**src/rtl/fp16_pkg.sv**
```systemverilog
// Shared binary16 definitions for the FP datapath (divider, multiplier).
package fp16_pkg;
  localparam int EXP_W  = 5;
  localparam int FRAC_W = 10;
  localparam int BIAS   = 15;

  localparam logic [15:0] QNAN    = 16'h7E00;
  localparam logic [15:0] POS_INF = 16'h7C00;

  typedef enum logic [2:0] {ZERO, SUB, NORM, INF, NAN} fp_class_e;

  typedef enum logic [2:0] {S_IDLE, S_PREP, S_DIV, S_ROUND, S_DONE} div_state_e;
endpackage

```
**src/rtl/fp16_unpack.sv**
```systemverilog
// Combinational binary16 unpacker: classifies the operand and normalizes
// subnormals so the significand is always 1.f with a signed unbiased exponent.
module fp16_unpack
  import fp16_pkg::*;
(
  input  logic [15:0]       x,
  output logic              sign,
  output fp_class_e         cls,
  output logic [10:0]       sig,
  output logic signed [6:0] exp
);
  logic [EXP_W-1:0]  e_fld;
  logic [FRAC_W-1:0] f_fld;
  logic [3:0]        lz;

  always_comb begin
    e_fld = x[14:10];
    f_fld = x[9:0];
    sign  = x[15];
    // distance from the highest set fraction bit to the implicit-one position
    lz = 4'd0;
    for (int i = 0; i < FRAC_W; i++) begin
      if (f_fld[i]) lz = 4'(FRAC_W - i);
    end
    cls = NORM;
    sig = {1'b1, f_fld};
    exp = $signed({2'b00, e_fld}) - $signed(7'(BIAS));
    if (e_fld == 5'd0) begin
      if (f_fld == '0) begin
        cls = ZERO;
        sig = '0;
        exp = '0;
      end else begin
        cls = SUB;
        sig = {1'b0, f_fld} << lz;
        exp = -7'sd14 - $signed({3'b000, lz});
      end
    end else if (e_fld == 5'h1F) begin
      cls = (f_fld == '0) ? INF : NAN;
    end
  end
endmodule

```
**src/rtl/fp16_div_seq.sv**
```systemverilog
// Sequential binary16 divider: restoring mantissa division, one quotient bit
// per cycle, fixed 16-cycle latency with a start/done handshake.
//
//   state   | meaning
//   S_IDLE  | waiting for start, operands captured on acceptance
//   S_PREP  | unpack operands, resolve special cases, seed divider
//   S_DIV   | 13 restoring iterations, counter runs 12 -> 0
//   S_ROUND | normalize, denormalize, round-to-nearest-even, register result
//   S_DONE  | done pulse, result/dz valid
module fp16_div_seq
  import fp16_pkg::*;
(
  input  logic        clk,
  input  logic        rst,
  input  logic        start,
  input  logic [15:0] a,
  input  logic [15:0] b,
  output logic        busy,
  output logic        done,
  output logic [15:0] result,
  output logic        dz
);
  div_state_e        state_q, state_d;
  logic [15:0]       a_q, a_d, b_q, b_d;
  logic              sign_q, sign_d;
  logic signed [6:0] exp_q, exp_d;
  logic [11:0]       rem_q, rem_d;
  logic [10:0]       mb_q, mb_d;
  logic [12:0]       quo_q, quo_d;
  logic [3:0]        cnt_q, cnt_d;
  logic              spec_q, spec_d;
  logic [15:0]       spec_res_q, spec_res_d;
  logic              spec_dz_q, spec_dz_d;
  logic [15:0]       result_q, result_d;
  logic              dz_q, dz_d;

  logic              sa, sb;
  fp_class_e         ca, cb;
  logic [10:0]       ma, mb;
  logic signed [6:0] ea, eb;

  fp16_unpack u_unpack_a (.x(a_q), .sign(sa), .cls(ca), .sig(ma), .exp(ea));
  fp16_unpack u_unpack_b (.x(b_q), .sign(sb), .cls(cb), .sig(mb), .exp(eb));

  logic              div_ge;
  logic [11:0]       div_diff;
  logic [10:0]       r_sig;
  logic              r_g, r_st, inc;
  logic signed [6:0] r_exp;
  logic [4:0]        r_bexp;
  logic [5:0]        shamt;
  logic [23:0]       w, w_sh;
  logic [14:0]       rnd_mag;
  logic [15:0]       rnd_res;

  always_comb begin
    div_ge   = rem_q >= {1'b0, mb_q};
    div_diff = div_ge ? (rem_q - {1'b0, mb_q}) : rem_q;
  end

  always_comb begin
    if (quo_q[12]) begin
      r_sig = quo_q[12:2];
      r_g   = quo_q[1];
      r_st  = quo_q[0] | (|rem_q);
      r_exp = exp_q;
    end else begin
      r_sig = quo_q[11:1];
      r_g   = quo_q[0];
      r_st  = |rem_q;
      r_exp = exp_q - 7'sd1;
    end
    r_bexp = r_exp[4:0];
    shamt  = '0;
    w      = {r_sig, r_g, 12'b0};
    w_sh   = w;
    // underflow: any bit that falls below the guard position, or off the end, is sticky
    if (r_exp <= 7'sd0) begin
      shamt  = 6'(7'sd1 - r_exp);
      w_sh   = w >> shamt;
      r_sig  = w_sh[23:13];
      r_g    = w_sh[12];
      r_st   = r_st | (|w_sh[11:0]) | ((w_sh << shamt) != w);
      r_bexp = 5'd0;
    end
    inc     = r_g & (r_st | r_sig[0]);
    rnd_mag = {r_bexp, r_sig[9:0]} + 15'(inc);
    if (r_exp >= 7'sd31 || rnd_mag[14:10] == 5'h1F) rnd_res = {sign_q, POS_INF[14:0]};
    else                                            rnd_res = {sign_q, rnd_mag};
  end

  always_comb begin
    state_d    = state_q;
    a_d        = a_q;
    b_d        = b_q;
    sign_d     = sign_q;
    exp_d      = exp_q;
    rem_d      = rem_q;
    mb_d       = mb_q;
    quo_d      = quo_q;
    cnt_d      = cnt_q;
    spec_d     = spec_q;
    spec_res_d = spec_res_q;
    spec_dz_d  = spec_dz_q;
    result_d   = result_q;
    dz_d       = dz_q;
    unique case (state_q)
      S_IDLE: begin
        if (start) begin
          a_d     = a;
          b_d     = b;
          state_d = S_PREP;
        end
      end
      S_PREP: begin
        sign_d    = sa ^ sb;
        exp_d     = ea - eb + $signed(7'(BIAS));
        rem_d     = {1'b0, ma};
        mb_d      = mb;
        quo_d     = '0;
        cnt_d     = 4'd12;
        spec_d    = 1'b1;
        spec_dz_d = 1'b0;
        if (ca == NAN || cb == NAN || (ca == ZERO && cb == ZERO) || (ca == INF && cb == INF))
          spec_res_d = QNAN;
        else if (ca == INF)  spec_res_d = {sa ^ sb, POS_INF[14:0]};
        else if (cb == INF)  spec_res_d = {sa ^ sb, 15'd0};
        else if (ca == ZERO) spec_res_d = {sa ^ sb, 15'd0};
        else if (cb == ZERO) begin
          spec_res_d = {sa ^ sb, POS_INF[14:0]};
          spec_dz_d  = 1'b1;
        end else begin
          spec_d     = 1'b0;
          spec_res_d = '0;
        end
        state_d = S_DIV;
      end
      S_DIV: begin
        quo_d = {quo_q[11:0], div_ge};
        rem_d = div_diff << 1;
        cnt_d = cnt_q - 4'd1;
        if (cnt_q == 4'd0) state_d = S_ROUND;
      end
      S_ROUND: begin
        result_d = spec_q ? spec_res_q : rnd_res;
        dz_d     = spec_q & spec_dz_q;
        state_d  = S_DONE;
      end
      S_DONE:  state_d = S_IDLE;
      default: state_d = S_IDLE;
    endcase
  end

  always_ff @(posedge clk) begin
    if (rst) begin
      state_q    <= S_IDLE;
      a_q        <= '0;
      b_q        <= '0;
      sign_q     <= 1'b0;
      exp_q      <= '0;
      rem_q      <= '0;
      mb_q       <= '0;
      quo_q      <= '0;
      cnt_q      <= '0;
      spec_q     <= 1'b0;
      spec_res_q <= '0;
      spec_dz_q  <= 1'b0;
      result_q   <= '0;
      dz_q       <= 1'b0;
    end else begin
      state_q    <= state_d;
      a_q        <= a_d;
      b_q        <= b_d;
      sign_q     <= sign_d;
      exp_q      <= exp_d;
      rem_q      <= rem_d;
      mb_q       <= mb_d;
      quo_q      <= quo_d;
      cnt_q      <= cnt_d;
      spec_q     <= spec_d;
      spec_res_q <= spec_res_d;
      spec_dz_q  <= spec_dz_d;
      result_q   <= result_d;
      dz_q       <= dz_d;
    end
  end

  assign busy   = (state_q == S_PREP) || (state_q == S_DIV) || (state_q == S_ROUND);
  assign done   = (state_q == S_DONE);
  assign result = result_q;
  assign dz     = dz_q;
endmodule
```
**config.mk**
```make
export PLATFORM = asap7
export DESIGN_NAME = fp16_div_seq
export DESIGN_NICKNAME = d
export VERILOG_FILES = /design/src/rtl/fp16_pkg.sv /design/src/rtl/fp16_unpack.sv /design/src/rtl/fp16_div_seq.sv
export SDC_FILE = /design/constraint.sdc
export NUM_CORES = 1
export LEC_CHECK = 0
export BUFFER_PORTS_ARGS = -buffer_cell BUFx2_ASAP7_75t_R
export CAP_MARGIN = 30
export CORE_MARGIN = 2
export CORE_UTILIZATION = 40
export CORNER = BC
export CTS_BUF_LIST = BUFx16f_ASAP7_75t_R
export DETAILED_ROUTE_END_ITERATION = 7
export SETUP_SLACK_MARGIN = 50.0
export SYNTH_ARGS = -nofsm -noshare
export SYNTH_HDL_FRONTEND = slang
export SYNTH_SLANG_ARGS = --single-unit
```
**constraint.sdc**
```tcl
# times in ps, capacitances in fF
create_clock -name clk -period 710 [get_ports clk]
set_clock_uncertainty 20 [all_clocks]
set_input_delay 71 -clock clk [delete_from_list [all_inputs] [get_ports clk]]
set_output_delay 71 -clock clk [all_outputs]
set_load 1 [all_outputs]
```
==> results_dict.tcl, run 1 <==
set metrics [dict create \
    outcome "finished, final reports clean" \
    hold_buffers 0 \
    clkSlewWorstSetupHoldPaths_ps 10 \
    worstSetupPathDepth 13 \
    routed_wl_um 3652 \
    synthAdderAreaFrac 0.02062 \
    h-tree-depth 3 \
    multi_input_area_um2 108.1 \
    crit_path_end_kind "flip-flop" \
    path_buf_inv 1 \
    cp.required_ps 717 \
    min_to "mb_q[1]" \
    period_needed_ps 559.0 \
    path_delay_family "simple AND/OR/NAND/NOR gates" \
    ant_nets 0 \
    fp.dieW_um 23.50 \
    ys.flop_type "DFFHQNx1" \
    io_buffer_count 53 \
    first_iter_violations 298 \
    grt_max_degree 75 \
    drv_slew 0 \
    grt_pass1_vias 10378 \
    rsz0062_at_grt "false" \
    start_util 0.4080 \
    cts_tree "done" \
    fin_crit_sh 0.7873 \
    p_per_area_nw_per_um2 8315 \
    antenna_cells 0 \
    wl_per_cell_um 2.583 \
    synth_comb_area_leader "compound AO/OA/AOI/OAI gates" \
    synthSimpleGateAreaFrac 0.2878 \
    die_h_um 23.50 \
    post-place-cells 1400 \
    synth-compound-area-share 0.3548 \
    timing.rr.start "exp_q[1]" \
    cts_buffers 9 \
    relSlewSlack 0.4112 \
    yosysWarnings 1 \
    drive_gt1_frac 0.3616 \
    fill_cells 1897 \
    stdcell_count 1414 \
    critPathKind "flip-flop to flip-flop" \
    hpwlAfterDp_um 2800 \
    cts.sinks 105 \
    vias 12027 \
    fin_area_um2 155.3 \
    insertion_delay_ps 41 \
    hold_viol 0 \
    setup_tns_ps 0 \
    area_growth_syn_to_layout_pct 2.138 \
    ir_drop_mv 2.745 \
    cp_data_arrival_time_ps 566 \
    firstDrtPassIters 4 \
    synth_area_um2 152.1 \
    cts_resized 0 \
    whs_ps 20.43 \
    cts-root-buf "BUFx16f" \
    ff2ff_path_depth 13 \
    io_pins 54 \
    dieArea_um2 552.1 \
    rrSetupSlack_ps 151 \
    power_leakage_nw 106.3 \
    hp-start "mb_q[1]" \
    worst_hold_path_type "flip-flop to flip-flop" \
    grt_pass1_wl_um 5600 \
    final_cell_mix "NAND2x1, OA211x2, DFFHQNx1, AO21x1, INVx1" \
    synth_xor_area_frac 0.04775 \
    path_cells "INVx1 -> XNOR2x1 -> OA211x2 -> OA21x2 -> AND4x1 -> AOI21x1 -> OR4x1 -> OR4x1 -> OR5x1 -> XNOR2x1 -> OA211x2 -> OR3x1 -> AOI21x1" \
    ys_ff_latch 105 \
    post-cts-setup-buffer-count 0 \
    synth_fp_nets 1340 \
    overflow 0 \
    timing.rr.end "result[14]" \
    synth-async-reset-ratio 0 \
    clock_path_buffers 2 \
    crit_fanout 25 \
    layout.area.seq_um2 30.62 \
    nets 1311 \
    coreArea_um2 372.7 \
    slowest_stage "XNOR2x1" \
    via_per_inst 8.506 \
    placed_area_um2 151.9 \
    start_kind "flip-flop" \
    final-setup-viol-count 0 \
    grt.total_usage 0.07670 \
    max_freq_ghz 1.789 \
    synth_cells 1298 \
    syn_area_per_cell_um2 0.1171 \
    drcViolationCount 0 \
    hold_depth 1 \
    num_rows 71 \
    ys_seq_area_frac 0.2014 \
    drv_cap 0 \
    cp_slowest_stage_delay_ps 72 \
    gp_congestion 0.5947 \
    synth.distinct_cells 56 \
    worst_pin_slew_ps 188.4 \
]
==> cell type report <==
type / instances / area share
Tap cell: 142 / 0.02666
Inverter: 99 / 0.02854
Clock inverter: 4 / 0.001596
Multi-Input combinational cell: 993 / 0.6960
Clock buffer: 10 / 0.02065
Timing Repair Buffer: 61 / 0.02938
Sequential cell: 105 / 0.1971
==> metal layers <==
metal	routed length, µm	GRT usage
M2	1483	0.1815
M3	1779	0.1550
M4	326	0.02236
M5	62	0.01191
M6	0	0
M7	0	0
==> sequential cells by signal, summed over array words and instances (netlist names) <==
register,cells
result,16
state_q,3
spec_dz_q,1
rem_q,12
exp_q,7
sign_q,1
spec_res_q,3
spec_q,1
dz,1
b_q,16
quo_q,13
mb_q,11
cnt_q,4
a_q,16
==> kinds of logic after synthesis <==
kind of cell             count (synthesis)
XOR/XNOR                                45
AO/OA/AOI/OAI                          451
flip-flops                             105
adder cells (fa/ha/maj)                 20
buffers and inverters                  200
AND/OR/NAND/NOR                        477
==> Yosys cell counts (7+ instances only) <==
| master | count | area, µm² |
|---|---|---|
| AND2x2 | 92 | 8.048 |
| AND3x1 | 60 | 5.249 |
| AND4x1 | 23 | 2.347 |
| AO211x2 | 7 | 1.633 |
| AO21x1 | 103 | 9.010 |
| AO221x1 | 18 | 2.624 |
| AO22x1 | 26 | 3.412 |
| AO32x1 | 20 | 2.333 |
| AOI211x1 | 14 | 2.449 |
| AOI21x1 | 25 | 2.916 |
| BUFx2 | 70 | 5.103 |
| BUFx3 | 9 | 0.7873 |
| BUFx4f | 9 | 1.050 |
| BUFx6f | 11 | 1.604 |
| DFFHQNx1 | 105 | 30.62 |
| FAx1 | 7 | 1.429 |
| INVx1 | 96 | 4.199 |
| MAJx2 | 13 | 1.706 |
| NAND2x1 | 105 | 9.185 |
| NAND3x1 | 7 | 1.123 |
| NOR2x1 | 58 | 5.074 |
| OA211x2 | 105 | 12.25 |
| OA21x2 | 57 | 5.817 |
| OAI21x1 | 33 | 3.849 |
| OR2x2 | 19 | 1.662 |
| OR3x1 | 59 | 5.161 |
| OR3x2 | 12 | 1.225 |
| OR4x1 | 24 | 2.449 |
| XNOR2x2 | 28 | 4.491 |
| XOR2x2 | 14 | 2.245 |
==> worst max-delay path by stage <==
stage / from / end / slack (ps)
after floorplan: quo_q[12] / result[14] / 273
after global placement: exp_q[1] / result[0] / 171
after detailed placement: exp_q[1] / result[0] / 161
after CTS: exp_q[1] / result[14] / 158
after global routing: exp_q[1] / result[14] / 140
final: exp_q[1] / result[14] / 151
==> metrics by stage <==
step | utilization | total power, mW | setup slack [ps]
floorplan | - | 1.025 | 273.1
global placement | 0.4075 | 1.072 | 170.7
detailed placement | 0.4075 | 1.073 | 161.0
CTS | 0.4167 | 1.289 | 157.6
global route | 0.4167 | 1.331 | 140.3
finish | 0.4167 | 1.291 | 151.0
==> power by group <==
group	internal (mW)	switching [mW]
clock network	0.130	0.0883
logic	0.369	0.412
registers	0.257	0.0354
total	0.756	0.536
Power figures use the tool's default switching activity.
==> run 2: changes to the inputs <==
==> constraint.sdc (replaced) <==
# times in ps, capacitances in fF
create_clock -name clk -period 580 [get_ports clk]
set_clock_uncertainty 20 [all_clocks]
set_input_delay 58 -clock clk [delete_from_list [all_inputs] [get_ports clk]]
set_output_delay 58 -clock clk [all_outputs]
set_load 1 [all_outputs]
==> run 2 against run 1 <==
  * Via count up 2.2%
  * First-iteration DRC count up 17%
  * Global-route usage about the same
==> results_dict.tcl, run 2 (synthesis results as in run 1) <==
set metrics [dict create \
    outcome "finished, final reports clean" \
    first_iter_violations 350 \
    hp-start "a[9]" \
    final_cell_mix "NAND2x1, OA211x2, AO21x1, DFFHQNx1, INVx1" \
    worst_hold_path_type "primary input to flip-flop" \
    drcViolationCount 0 \
    start_kind "flip-flop" \
    critPathKind "flip-flop to flip-flop" \
    post-cts-setup-buffer-count 0 \
    io_pins 54 \
    m3WireLength_um 1801 \
    setup_slack_ps 70.02 \
    comb_power_share 0.589 \
    ant_nets 0 \
    seq_power_share 0.219 \
    hpwlAfterDp_um 2867 \
    firstDrtPassIters 5 \
    setup_tns_ps 0 \
    cts_buffers 9 \
    routed_wl_um 3684 \
    coreArea_um2 372.7 \
    insertion_delay_ps 42 \
    final-setup-viol-count 0 \
    die_h_um 23.50 \
    h-tree-depth 3 \
    top_layer_used "M5" \
    clock_path_buffers 2 \
    power_switching_uw 670.3 \
    ir_drop_mv 3.195 \
    p_per_area_nw_per_um2 10400 \
    start_util 0.4080 \
    drive_gt1_frac 0.3695 \
    grt.total_usage 0.07719 \
    slowest_stage "DFFHQNx2" \
    grt_max_degree 53 \
    fp.dieW_um 23.50 \
    antenna_cells 0 \
    cp.required_ps 587 \
    path_cells "AOI21x1 -> XNOR2x2 -> OR3x1 -> AOI21x1 -> OR4x1 -> OA21x2 -> OR4x1 -> OR4x1 -> OR5x1 -> XNOR2x1 -> OA211x2 -> OR3x1 -> AOI21x1" \
    m4WireLength_um 326 \
    hold_viol 0 \
    path_buf_inv 0 \
    fin_crit_sh 0.8793 \
    timing.rr.start "quo_q[12]" \
    ff2ff_path_depth 13 \
    max_freq_ghz 1.961 \
    grt_pass1_vias 10454 \
    grt_pass1_wl_um 5668 \
    wl_per_cell_um 2.591 \
    vias 12297 \
    clkSlewWorstSetupHoldPaths_ps 15 \
    area_growth_syn_to_layout_pct 3.126 \
    crit_path_end_kind "flip-flop" \
    cts-root-buf "BUFx16f" \
    cp_data_arrival_time_ps 517 \
    crit_fanout 27 \
    power_leakage_nw 108.2 \
    path_delay_family "simple AND/OR/NAND/NOR gates" \
    gp_congestion 0.6081 \
    via_per_inst 8.648 \
    swShare 0.4112 \
    period_needed_ps 510.0 \
    timing.rr.end "result[14]" \
    num_rows 71 \
    min_to "a_q[9]" \
    p_int_uw 959.8 \
    io_buffer_count 53 \
    drv_slew 0 \
    nets 1317 \
    relSlewSlack 0.4830 \
    rrSetupSlack_ps 70 \
    pre_cts_ws_ps 47.05 \
    worst_pin_slew_ps 165.4 \
    hold_buffers 0 \
    cts.sinks 105 \
    dieArea_um2 552.1 \
    m2_length_um 1492 \
    overflow 0 \
    drv_cap 0 \
    pwr-share-clk 0.192 \
    hold_depth 2 \
    rsz0062_at_grt "false" \
    power.total_mw 1.630 \
    cp_slowest_stage_delay_ps 67 \
    cts_tree "done" \
]
==> run 2: final cells by class <==
type	instances	area, µm²
Sequential cell	105	30.65
Clock inverter	4	0.3937
Inverter	99	4.432
Multi-Input combinational cell	993	108.1
Timing Repair Buffer	67	5.263
Fill cell	1906	215.9
Clock buffer	12	3.849
Tap cell	142	4.141
==> run 2: repair_timing <==
action	4_1_cts	5_1_grt
pin swaps	0	1
endpoints found under the setup margin	1	9
resized for setup	1	2
==> run 2: worst max-delay path by stage <==
| stage | slack (ps) | start | to | cells after the start |
|---|---|---|---|---|
| after detailed placement | 47 | quo_q[12] | result[0] | 13 |
| after global routing | 57 | quo_q[12] | result[14] | 13 |
| after CTS | 60 | quo_q[12] | result[14] | 13 |
| after floorplan | 143 | quo_q[12] | result[14] | 15 |
| after global placement | 55 | quo_q[12] | result[14] | 13 |
| final | 70 | quo_q[12] | result[14] | 13 |
==> run 2: metrics by stage <==
| step | utilization | instance area, µm² | hold slack [ps] | std cells |
|---|---|---|---|---|
| 4_1_cts | 0.4207 | 156.8 | 12.96 | 1422 |
| 6_report | 0.4208 | 156.8 | 14.78 | 1422 |
| 2_1_floorplan | - | 152.1 | 19.04 | 1298 |
| 5_1_grt | 0.4208 | 156.8 | 13.71 | 1422 |
| 3_3_place_gp | 0.4094 | 152.6 | 20.71 | 1406 |
| 3_5_place_dp | 0.4094 | 152.6 | 20.46 | 1406 |
==> run 2: layer usage <==
metal / up-vias / track usage
M7: - / 0
M6: 0 / 0
M5: 0 / 0.01227
M4: 57 / 0.01669
M3: 746 / 0.1565
M2: 6836 / 0.1870
M1: 4658 / -
==> run 2: power by group through the flow <==
stage               Combinational (mW)  Sequential, mW  Clock [mW]
floorplan                        0.910           0.345           0
global placement                 0.951           0.365           0
detailed placement               0.953           0.365           0
CTS                              0.954           0.357       0.316
global route                     0.995           0.359       0.323
finish                           0.961           0.357       0.313
==> run 3: changes to the inputs <==
--- a/config.mk
+++ b/config.mk
@@ -8,10 +8,11 @@
 export BUFFER_PORTS_ARGS = -buffer_cell BUFx2_ASAP7_75t_R
 export CAP_MARGIN = 30
 export CORE_MARGIN = 2
-export CORE_UTILIZATION = 40
+export CORE_UTILIZATION = 60
 export CORNER = BC
 export CTS_BUF_LIST = BUFx16f_ASAP7_75t_R
 export DETAILED_ROUTE_END_ITERATION = 7
+export PLACE_DENSITY = 0.8
 export SETUP_SLACK_MARGIN = 50.0
 export SYNTH_ARGS = -nofsm -noshare
 export SYNTH_HDL_FRONTEND = slang
==> run 3 against run 2 <==
  * Sequential share of layout area grew 0.20 points
  * Power decreased by 3.3%
  * Register-to-register slack got worse by 8 ps
  * Critical path depth is 1 higher
  * Final cell count is 2.2% lower
  * Largest cell class unchanged
==> results_dict.tcl, run 3 (synthesis results as in run 1) <==
set metrics [dict create \
    cts_tree "done" \
    worst_hold_path_type "primary input to flip-flop" \
    ir_drop_mv 4.370 \
    insertion_delay_ps 44 \
    vias 12231 \
    firstDrtPassIters 5 \
    power.total_mw 1.577 \
    hold_viol 0 \
    routed_wl_um 3411 \
    hold_buffers 0 \
    power_leakage_nw 106.8 \
    first_iter_violations 493 \
    cts_resized 0 \
    h-tree-depth 3 \
    grt_max_degree 60 \
    crit_fanout 46 \
    grt_pass1_wl_um 5321 \
    clock_path_buffers 2 \
    cp_data_arrival_time_ps 529 \
    critPathKind "flip-flop to flip-flop" \
    placed_area_um2 151.4 \
    ant_nets 0 \
    drive_gt1_frac 0.3639 \
    start_util 0.6137 \
    period_needed_ps 518.3 \
    io_pins 54 \
    final_cell_mix "NAND2x1, OA211x2, DFFHQNx1, AO21x1, INVx1" \
    hpwlAfterDp_um 2648 \
    worst_pin_slew_ps 162.6 \
    area_growth_syn_to_layout_pct 2.004 \
    relSlewSlack 0.4919 \
    final-setup-viol-count 0 \
    nets 1313 \
    num_rows 58 \
    grt.total_usage 0.1012 \
    drv_slew 0 \
    cp.required_ps 590 \
    outcome "finished, final reports clean" \
    fill_cells 1293 \
    dieArea_um2 396.8 \
    via_per_inst 8.793 \
    clkSlewWorstSetupHoldPaths_ps 13 \
    overflow 0 \
    grt_pass1_vias 10662 \
    p_per_area_nw_per_um2 10170 \
    post-cts-setup-buffer-count 0 \
    post-place-cells 1376 \
    drv_cap 0 \
    drcViolationCount 0 \
    cts_buffers 9 \
    coreArea_um2 247.8 \
    setup_tns_ps 0 \
    start_kind "flip-flop" \
    crit_path_end_kind "flip-flop" \
    fp.dieW_um 19.92 \
    die_h_um 19.92 \
    rsz0062_at_grt "false" \
    io_buffer_count 53 \
    wl_per_cell_um 2.452 \
    cts.sinks 105 \
    max_freq_ghz 1.929 \
    antenna_cells 0 \
    gp_congestion 0.6623 \
    fin_area_um2 155.1 \
    stdcell_count 1391 \
    cts-root-buf "BUFx16f" \
    fin_crit_sh 0.8937 \
]
[run 3: cell types whose count changed in the layout (fill, tap and decap cells not counted), moves of 2 or more]
cell	previous run	this run
BUFx16f	12	9
BUFx3	11	7
DFFHQNx1	103	105
DFFHQNx2	2	0
INVx5	0	2
[run 3: stage by stage]
step	setup slack (ps)	utilization	hold slack [ps]
2_1_floorplan	143.1	-	19.04
3_3_place_gp	75.17	0.6112	20.45
3_5_place_dp	67.24	0.6112	20.25
4_1_cts	65.10	0.6260	12.84
5_1_grt	51.01	0.6260	12.07
6_report	61.67	0.6260	13.38
[run 3: final timing paths]
kind / slack (ps) / startpoint / endpoint / cells past startpoint
max: 62 / exp_q[1] / result[14] / 14
min: 13 / b[15] / b_q[15] / 2
max reg2reg: 62 / exp_q[1] / result[14] / 14
min reg2reg: 20 / mb_q[1] / mb_q[1] / 1
[run 3: per-layer routing]
layer / track usage / vias up / share of wire / wire (µm)
M2: 0.2220 / 6634 / 0.35 / 1191
M7: 0.001876 / - / 0.0018 / 6
M4: 0.02672 / 100 / 0.11 / 378
M5: 0.02135 / 2 / 0.028 / 95
M1: - / 4647 / - / -
M6: 0 / 2 / 0 / 0
M3: 0.2165 / 846 / 0.51 / 1739
[run 3: critical path, cell delays in order, from the launching register on]
cell,delay [ps]
DFFHQNx1,68
INVx1,39
XNOR2x1,41
BUFx6f,33
OR3x1,21
AOI21x1,8
OR4x1,44
OA21x2,29
OR4x1,49
OR4x1,37
OR5x1,38
XNOR2x1,17
OA211x2,22
OR3x1,23
AOI21x1,8
[run 3: cell type report]
type,instances,area (µm²),share of cell area
clock buffers,9,2.887,0.01861
clock inverters,6,0.7727,0.004982
inverters,99,4.432,0.02858
multi-input cells,993,108.1,0.6969
flip-flops and latches,105,30.62,0.1974
well taps,116,3.383,0.02181
repair buffers,63,4.913,0.03168
[run 3: where the power goes]
part / switching, mW / leakage, nW / internal, mW
sequential: 0.0430 / 17.1 / 0.314
combinational: 0.501 / 86.3 / 0.452
clock: 0.118 / 3.36 / 0.148
total: 0.662 / 107 / 0.915
